[src/rtl/uart_word_assembler.sv]
// uart_word_assembler
// Collects four UART RX bytes (MSB byte first) into one 32-bit word and
// strobes dato_ready for one cycle when the word is complete. A partial word
// is dropped (frame_error strobe) if the gap between its bytes grows too long,
// so the assembler re-aligns to word boundaries after a lost byte.
//
// state   | meaning
// WAIT_B3 | idle / waiting for byte 3 (bits 31:24), no timeout running
// WAIT_B2 | byte 3 held, waiting for byte 2 (bits 23:16)
// WAIT_B1 | bytes 3..2 held, waiting for byte 1 (bits 15:8)
// WAIT_B0 | bytes 3..1 held, waiting for byte 0 (bits 7:0)
module uart_word_assembler #(
  parameter int unsigned TIMEOUT_CYCLES = 1000000,
  parameter int unsigned TO_W           = 20
) (
  input  logic        clk,
  input  logic        reset,
  input  logic        rx_done,
  input  logic [7:0]  dato_rx,
  output logic [31:0] dato,
  output logic        dato_ready,
  output logic        frame_error,
  output logic [1:0]  byte_count
);

  typedef enum logic [3:0] {
    WAIT_B3 = 4'b0001,
    WAIT_B2 = 4'b0010,
    WAIT_B1 = 4'b0100,
    WAIT_B0 = 4'b1000
  } state_t;

  localparam logic [TO_W-1:0] TO_LAST = TO_W'(TIMEOUT_CYCLES - 1);

  state_t          r_state;
  logic [23:0]     r_shift;
  logic [TO_W-1:0] r_to_cnt;
  logic            w_timeout;

  // A byte arriving on the terminal-count cycle wins over the timeout.
  assign w_timeout = (r_state != WAIT_B3) && !rx_done && (r_to_cnt == TO_LAST);

  // Inter-byte timer: runs only while a partial word is held.
  always_ff @(posedge clk) begin
    if (reset) begin
      r_to_cnt <= '0;
    end else if (rx_done || (r_state == WAIT_B3) || w_timeout) begin
      r_to_cnt <= '0;
    end else begin
      r_to_cnt <= r_to_cnt + 1'b1;
    end
  end

  // Byte-collection FSM with registered word, strobes and byte count.
  always_ff @(posedge clk) begin
    if (reset) begin
      r_state     <= WAIT_B3;
      r_shift     <= '0;
      dato        <= '0;
      dato_ready  <= 1'b0;
      frame_error <= 1'b0;
      byte_count  <= 2'd0;
    end else begin
      dato_ready  <= 1'b0;
      frame_error <= 1'b0;
      if (w_timeout) begin
        r_state     <= WAIT_B3;
        r_shift     <= '0;
        byte_count  <= 2'd0;
        frame_error <= 1'b1;
      end else if (rx_done) begin
        case (r_state)
          WAIT_B3: begin
            r_shift[23:16] <= dato_rx;
            r_state        <= WAIT_B2;
            byte_count     <= 2'd1;
          end
          WAIT_B2: begin
            r_shift[15:8] <= dato_rx;
            r_state       <= WAIT_B1;
            byte_count    <= 2'd2;
          end
          WAIT_B1: begin
            r_shift[7:0] <= dato_rx;
            r_state      <= WAIT_B0;
            byte_count   <= 2'd3;
          end
          WAIT_B0: begin
            dato       <= {r_shift, dato_rx};
            dato_ready <= 1'b1;
            r_state    <= WAIT_B3;
            byte_count <= 2'd0;
          end
          default: begin
            r_state    <= WAIT_B3;
            r_shift    <= '0;
            byte_count <= 2'd0;
          end
        endcase
      end
    end
  end

endmodule

[config.mk]
export PLATFORM = ihp-sg13g2
export DESIGN_NAME = uart_word_assembler
export DESIGN_NICKNAME = d
export VERILOG_FILES = /design/src/rtl/uart_word_assembler.sv
export SDC_FILE = /design/constraint.sdc
export NUM_CORES = 1
export LEC_CHECK = 0
export ABC_AREA = 1
export ABC_CLOCK_PERIOD_IN_PS = 1700
export BUFFER_PORTS_ARGS = -buffer_cell sg13g2_buf_1
export CORE_ASPECT_RATIO = 1.5
export CORE_MARGIN = 35
export CORE_UTILIZATION = 43
export DETAILED_ROUTE_END_ITERATION = 12
export SLEW_MARGIN = 20
export SYNTH_ARGS = -nofsm -noshare
export SYNTH_HDL_FRONTEND = slang
export SYNTH_SLANG_ARGS = --single-unit
export TNS_END_PERCENT = 20
[constraint.sdc]
create_clock -name clk -period 1.7 [get_ports clk]
set_clock_uncertainty 0.1 [all_clocks]
set_input_delay 0.17 -clock clk [delete_from_list [all_inputs] [get_ports clk]]
set_output_delay 0.17 -clock clk [all_outputs]
set_load 0.1 [all_outputs]
==> results.tsv, run 1 <==
metric	value	unit
Critical Path AT	1.64	ns
failing checks	fanout limit	
CTS tree	done	
Clock transition at path regs	0.03	ns
Slew Viols, Final	0	
Setup-failing EPs final	0	
CTS Buf Count	17	
max-fanout violation count	1	
Yosys top cell by area	dfrbpq_1	
Area growth, synth to finish	28.2	%
Post-Route Setup TNS	0	ns
hold_ws	0.0227	ns
initial antenna violation count	0	
Clock Path Buffers	2	
DRT Metal2 WL	6520	um
Final Hold Viols	0	
vias in the first global route	2897	
Metal3 wire len	4760	um
CTS sink cnt	84	
chip width	172	um
Avg Cell Area, Syn	16.6	um2
drt total wl	11600	um
Post-Place Cell Area	7710	um2
root buf cell	buf_8	
via/cell ratio	5.09	
fraction of layout cells with a size suffix above 1	0.0435	
total die area	38200	um2
post-layout instance area	8540	um2
Placer Congestion	0.529	
Placed Instances	545	
worst-skew pair later-pin latency	0.31	ns
Crit. End Element	flop	
max frequency	646	MHz
DP Wirelength	9280	um
Port Buf Inserts	46	
drt pass-1 iters	4	
initial drt markers	133	
residual DRC count	0	
core area	14900	um2
Die Y	222	um
final period utilization	0.911	
RSZ-0062 raised after global routing	no	
WL/cell	20.2	um
yosys warns	1	
top cell type's share of synthesized area	0.617	
startpoint types	flop	
Syn Inst Count	401	
top-count cell post-synth	dfrbpq_1	
HP Class	in2reg	
final antenna-violating net count	0	
Worst-Margin Slew	0.443	ns
Ant. Diodes	0	
Design Power	4.90	mW
most used flip-flop cell after synthesis	dfrbpq_1	
worst setup path startpoint	r_to_cnt[0]$_SDFF_PP0_	
Initial Utilization	0.446	
global-route wire length before repair	18200	um
DR vias	2926	
largest net degree at the start of global routing	17	
Layout fillers	817	
GRT Residual Overflow	0	
hold_sp	dato_rx[0]	
Leak	439	nW
relative slew slack	0.823	
PD cells	574	nW/um2
peak supply drop	5.03	mV
H-tree levels	4	
data required time of the critical path	1.79	ns
Synth cell types	21	
synth cell count leaders	dfrbpq_1, a21oi_1, inv_1, nand2_1, nor2_1	
PostCTS Resize Cnt	0	
WL Metal4	345	um
crit-path max FO	6	
share of the yosys chip area belonging to registers	0.617	
max-cap check violation count	0	
reg2reg start	r_to_cnt[0]$_SDFF_PP0_	
# IOs	47	
Post-Syn Area	6660	um2
Global Route Usage Sum	0.0434	
num rows	39	
tap cells	0	
Yosys reg bits	84	
Final Net Count	576	
run status	finished, violations left	
synth top area cells	dfrbpq_1, a21oi_1, inv_1, o21ai_1, nand2_1	
Final min period	1.55	ns
non-filler cells, final	575	
Final WS setup	0.152	ns
Setup WS pre-CTS	0.153	ns
Core Util, Final	0.572	
WS Path Type	reg2reg	
[flip-flops by register name, indices dropped and copies added (netlist names)]
register / count
r_to_cnt: 20
frame_error: 1
dato_ready: 1
r_state: 4
dato: 32
r_shift: 24
byte_count: 2
[worst paths after layout]
check / slack, ns / depth (start not counted) / to
max: 0.15 / 9 / r_to_cnt[17]$_SDFF_PP0_
min: 0.02 / 3 / r_shift[8]$_SDFFE_PP0P_
max reg2reg: 0.15 / 9 / r_to_cnt[17]$_SDFF_PP0_
min reg2reg: 0.18 / 1 / r_to_cnt[0]$_SDFF_PP0_
[power by group]
| part | internal [mW] | switching, mW | total [mW] |
|---|---|---|---|
| Sequential | 2.70 | 0.00765 | 2.71 |
| Combinational | 0.0323 | 0.109 | 0.142 |
| Clock | 1.43 | 0.624 | 2.05 |
| Total | 4.16 | 0.741 | 4.90 |
[cell families (layout without fill, tap and decap cells)]
group | after synthesis | in the layout | share of synthesized area
AOI/OAI and AO/OA | 102 | 102 | 0.139
xor gates and xnor gates | 2 | 2 | 0.00436
buffers and inverters | 73 | 164 | 0.0640
DFF | 84 | 84 | 0.617
other | 1 | 84 | 0.00109
and+or+nand+nor | 139 | 139 | 0.174
[metal layers]
metal / vias to the layer above / global-route usage / share of wire
Metal4: 0 / 0 / 0.030
Metal5: - / 0 / 0
Metal1: 1645 / - / -
Metal3: 41 / 0.0630 / 0.41
Metal2: 1240 / 0.116 / 0.56
[worst max-delay path, cell delays in order (launching register included)]
cell and delay, ns:
dfrbpq_1 0.20, nand2_2 0.07, nor3_2 0.13, nand3_1 0.18, nor3_2 0.17, nand3_1 0.17, nor3_2 0.20, and2_1 0.15
nor2_1 0.04, nor2_2 0.04
[area by class of cell]
cell class / instances / area [um2] / share of cell area
clock buffer: 17 / 749 / 0.0877
inverter: 57 / 310 / 0.0363
sequential: 84 / 4120 / 0.482
multi-input combinational: 243 / 2120 / 0.248
tie: 84 / 610 / 0.0714
clock inverter: 12 / 65.3 / 0.00765
timing repair buffer: 78 / 577 / 0.0675
[cells in the final DEF (no fill, tap or decap), types with 16 or more instances in the layout]
cell and instances:
nand3_1 30, a21oi_1 67, dfrbpq_1 84, nand2_1 42
inv_1 69, tiehi 84, buf_16 16, nor2_1 36
nor3_1 16, buf_1 76, o21ai_1 34
[repair_timing]
action	4_1_cts	5_1_grt
endpoints found under the setup margin	0	0
hold buffers	1	0
hold endpoints to repair	2	0
setup buffers	0	0
Note: power is estimated with default switching activity, not from simulation.
==> run 2, diff against run 1 <==
--- a/config.mk
+++ b/config.mk
@@ -12,6 +12,8 @@
 export CORE_MARGIN = 35
 export CORE_UTILIZATION = 43
 export DETAILED_ROUTE_END_ITERATION = 12
+export MAX_ROUTING_LAYER = Metal4
+export PLACE_DENSITY = 0.62
 export SLEW_MARGIN = 20
 export SYNTH_ARGS = -nofsm -noshare
 export SYNTH_HDL_FRONTEND = slang
==> results.tsv, run 2 (same netlist as run 1, synthesis figures left out) <==
metric	value	unit
WS Path Type	reg2reg	
Top Family by Delay on Critical Path	simple AND/OR/NAND/NOR gates	
WL/cell	20.3	um
Ant. Diodes	0	
largest net degree at the start of global routing	17	
Final Net Count	586	
Die Y	222	um
switch share	0.150	
Reg with most FFs	dato	
Metal3 wire len	4800	um
Port Buf Inserts	46	
drt pass-1 iters	4	
Clock transition at path regs	0.03	ns
worst-skew pair later-pin latency	0.30	ns
num rows	39	
max frequency	620	MHz
largest registers	dato (32), r_shift (24), r_to_cnt (20)	
Highest Signal Layer	Metal4	
post-layout instance area	8620	um2
peak supply drop	11.5	mV
data required time of the critical path	1.78	ns
core area	14900	um2
chip width	172	um
initial antenna violation count	0	
Critical Path AT	1.69	ns
failing checks	fanout limit	
startpoint types	flop	
PD cells	568	nW/um2
initial drt markers	177	
root buf cell	buf_8	
Post-Place Cell Area	7710	um2
CTS sink cnt	84	
final period utilization	0.949	
DP Wirelength	9490	um
HP Class	in2reg	
Final min period	1.61	ns
Reg2Reg Setup Slack	0.09	ns
Most common cell on crit path	nor3_2	
Setup-failing EPs final	0	
via/cell ratio	5.03	
H-tree levels	4	
Placer Congestion	0.634	
Initial Utilization	0.446	
Setup WS pre-CTS	0.130	ns
Final Hold Viols	0	
CTS tree	done	
Sw Pwr	0.737	mW
GRT Residual Overflow	0	
Clk pwr share	0.418	
# IOs	47	
most frequent cells in the layout	buf_1, tiehi, dfrbpq_1	
DR vias	2942	
Area growth, synth to finish	29.3	%
drt total wl	11800	um
CTS Buf Count	17	
sequential power share	0.553	
Slowest-stage cell, CP	nor3_2	
total die area	38200	um2
Clock Path Buffers	2	
DRT Metal2 WL	6850	um
max FFs per register	32	
Final WS setup	0.0867	ns
CP max stage delay	0.24	ns
residual DRC count	0	
Leak	433	nW
max-fanout violation count	1	
vias in the first global route	2993	
fraction of layout cells with a size suffix above 1	0.0444	
WL Metal4	193	um
final antenna-violating net count	0	
Worst-Margin Slew	0.444	ns
run status	finished, violations left	
Global Route Usage Sum	0.0604	
global-route wire length before repair	18400	um
crit-path max FO	6	
Pint	4.16	mW
max-cap check violation count	0	
Comb pwr share	0.029	
tap cells	0	
commonest non-fill, non-tap cell in the layout	buf_1	
buffers and inverters on the worst path	0	
Slew Viols, Final	0	
Core Util, Final	0.577	
Crit. End Element	flop	
crit path cell chain	nand2_2 -> nor3_2 -> nand3_1 -> nor3_2 -> nand3_1 -> nor3_2 -> and2_1 -> nor2_1 -> nor2_2	
relative slew slack	0.823	
## run 2: changes by cell type in the layout (fill, tap and decap cells not counted), sizes merged
cell,before,now
buf,94,104
## run 2: timing repair
item                       4_1_cts  5_1_grt
setup endpoints to repair        0        3
setup buffers                    0       10
resized for setup                0        1
hold endpoints to repair         2        0
hold buffers                     1        0
## run 2: per-layer routing
layer / vias to the layer above / global-route usage
Metal3: 21 / 0.0647
Metal2: 1267 / 0.115
Metal4: 0 / 0
Metal1: 1654 / -
Metal5: - / -
## run 2: cell type report
| type | instances | area (um2) |
|---|---|---|
| sequential | 84 | 4120 |
| multi-input combinational | 243 | 2120 |
| fill | 820 | 6310 |
| clock buffer | 17 | 749 |
| tie | 84 | 610 |
| clock inverter | 12 | 65.3 |
| inverter | 57 | 310 |
| timing repair buffer | 88 | 650 |
## run 2: final timing paths
check	end	from	cells after the start
hold reg to reg	r_to_cnt[0]$_SDFF_PP0_	r_to_cnt[0]$_SDFF_PP0_	1
setup / recovery	r_to_cnt[17]$_SDFF_PP0_	r_to_cnt[1]$_SDFF_PP0_	9
setup reg to reg	r_to_cnt[17]$_SDFF_PP0_	r_to_cnt[1]$_SDFF_PP0_	9
hold / removal	r_shift[16]$_SDFFE_PP0P_	dato_rx[0]	3
## run 2: stage by stage
| step | TNS (ns) | cells | hold WS [ns] | power, mW |
|---|---|---|---|---|
| CTS | 0 | 575 | 0.0211 | 4.93 |
| finish | 0 | 585 | 0.0298 | 4.90 |
| global route | -0.0184 | 585 | 0.0338 | 5.05 |
| detailed placement | 0 | 545 | 0.176 | 2.87 |
| floorplan | 0 | 484 | 0.126 | 2.82 |
| global placement | 0 | 545 | 0.169 | 2.87 |
## run 2: power groups by stage
| stage | Sequential (mW) | Combinational [mW] | Clock (mW) |
|---|---|---|---|
| 2_1_floorplan | 2.74 | 0.0858 | 0 |
| 3_3_place_gp | 2.73 | 0.137 | 0 |
| 3_5_place_dp | 2.73 | 0.137 | 0 |
| 4_1_cts | 2.71 | 0.140 | 2.09 |
| 5_1_grt | 2.71 | 0.162 | 2.18 |
| 6_report | 2.71 | 0.142 | 2.05 |
## run 2: worst register-to-register path: cells and delay by family (launching register included)
kind,cells,stage delay (ns)
AND/OR/NAND/NOR,9,1.20
flip-flops,1,0.19
==> run 3, diff against run 2 <==
--- a/config.mk
+++ b/config.mk
@@ -7,9 +7,8 @@
 export LEC_CHECK = 0
 export ABC_AREA = 1
 export ABC_CLOCK_PERIOD_IN_PS = 1700
-export BUFFER_PORTS_ARGS = -buffer_cell sg13g2_buf_1
+export BUFFER_PORTS_ARGS = -buffer_cell sg13g2_buf_2
 export CORE_ASPECT_RATIO = 1.5
-export CORE_MARGIN = 35
 export CORE_UTILIZATION = 43
 export DETAILED_ROUTE_END_ITERATION = 12
 export MAX_ROUTING_LAYER = Metal4
==> results.tsv, run 3 (same netlist as run 1, synthesis figures left out) <==
metric	value	unit
Clock Path Buffers	2	
residual DRC count	0	
global-route wire length before repair	17800	um
CTS tree	done	
vias in the first global route	3004	
Post-Place Cell Area	7780	um2
Final Hold Viols	0	
Global Route Usage Sum	0.0845	
num rows	39	
initial antenna violation count	0	
drt pass-1 iters	6	
crit-path max FO	6	
GRT Residual Overflow	0	
startpoint types	flop	
Final min period	1.55	ns
Crit. End Element	flop	
HP Class	in2reg	
Post-Route Setup TNS	0	ns
CP max stage delay	0.21	ns
Clock transition at path regs	0.03	ns
Ant. Diodes	0	
final period utilization	0.914	
relative slew slack	0.913	
Slew Viols, Final	0	
max frequency	643	MHz
Setup-failing EPs final	0	
final antenna-violating net count	0	
DP Wirelength	8520	um
Final Net Count	585	
Reg with most FFs	dato	
drt total wl	10900	um
RSZ-0062 raised after global routing	no	
data required time of the critical path	1.78	ns
Metal3 wire len	4260	um
Area growth, synth to finish	31.0	%
WL Metal4	246	um
run status	finished, violations left	
CTS sink cnt	84	
# IOs	47	
max-fanout violation count	1	
Leak	427	nW
root buf cell	buf_8	
peak supply drop	4.55	mV
Highest Signal Layer	Metal4	
max FFs per register	32	
initial drt markers	103	
Initial Utilization	0.446	
total die area	25600	um2
Port Buf Inserts	46	
Die Y	187	um
DR vias	2972	
via/cell ratio	5.09	
hold_ws	0.0152	ns
most frequent cells in the layout	dfrbpq_1, tiehi, inv_1	
largest registers	dato (32), r_shift (24), r_to_cnt (20)	
Slowest-stage cell, CP	dfrbpq_1	
Top Family by Delay on Critical Path	simple AND/OR/NAND/NOR gates	
WS Path Type	reg2reg	
PD cells	562	nW/um2
chip width	137	um
H-tree levels	4	
WL/cell	18.7	um
Core Util, Final	0.585	
largest net degree at the start of global routing	17	
Worst-Margin Slew	0.219	ns
worst-skew pair later-pin latency	0.30	ns
failing checks	fanout limit	
core area	14900	um2
Placer Congestion	0.571	
tap cells	0	
fraction of layout cells with a size suffix above 1	0.122	
post-layout instance area	8730	um2
max-cap check violation count	0	
Most common cell on crit path	nor3_2	
Critical Path AT	1.63	ns
Design Power	4.91	mW
DRT Metal2 WL	6440	um
buffers and inverters on the worst path	0	
CTS Buf Count	17	
crit path cell chain	nand2_2 -> nor3_2 -> nand3_1 -> nor3_2 -> nand3_1 -> nor3_2 -> and2_1 -> nor2_1 -> nor2_2	
Layout fillers	827	
-- run 3: cell count changes in the layout (fill, tap and decap cells not counted) --
cell / delta
buf_2: +46
dfrbpq_2: -1
buf_1: -51
dfrbpq_1: +1
dlygate4sd3_1: +4
-- run 3: power breakdown --
| part | switching [mW] | internal [mW] |
|---|---|---|
| combinational | 0.111 | 0.0401 |
| clock | 0.620 | 1.43 |
| sequential | 0.00767 | 2.70 |
-- run 3: worst paths after layout --
kind	from	end	slack (ns)	cells after the start
hold / removal	dato_rx[4]	r_shift[4]$_SDFFE_PP0P_	0.02	3
setup / recovery	r_to_cnt[0]$_SDFF_PP0_	r_to_cnt[17]$_SDFF_PP0_	0.15	9
hold reg to reg	dato[21]$_SDFFE_PP0P_	dato[21]$_SDFFE_PP0P_	0.18	2
setup reg to reg	r_to_cnt[0]$_SDFF_PP0_	r_to_cnt[17]$_SDFF_PP0_	0.15	9
-- run 3: per-stage QoR --
stage,worst slack (ns),std cells
5_1_grt,0.00727,584
4_1_cts,0.102,577
3_5_place_dp,0.108,543
6_report,0.146,584
3_3_place_gp,0.178,543
2_1_floorplan,0.326,484
-- run 3: worst min-delay path: stages --
cell,delay [ns]
buf_2,0.09
nand3_1,0.05
a21oi_1,0.06
-- run 3: layout make-up --
cell class	count	area, um2	share of cell area
Clock inverter	12	65.3	0.00748
Sequential cell	84	4120	0.472
Timing Repair Buffer	87	762	0.0873
Multi-Input combinational cell	243	2120	0.242
Tie cell	84	610	0.0699
Inverter	57	310	0.0356
Clock buffer	17	749	0.0859
-- run 3: what timing repair did --
| action | in CTS | in global routing |
|---|---|---|
| setup buffers | 0 | 7 |
| hold buffers | 5 | 0 |
| endpoints found under the hold margin | 7 | 0 |
| setup endpoints to repair | 0 | 3 |
| gates resized for setup | 0 | 0 |
-- run 3: routing by layer --
layer,up-vias,GRT usage
Metal5,-,-
Metal3,43,0.0887
Metal2,1271,0.164
Metal4,0,0
Metal1,1658,-
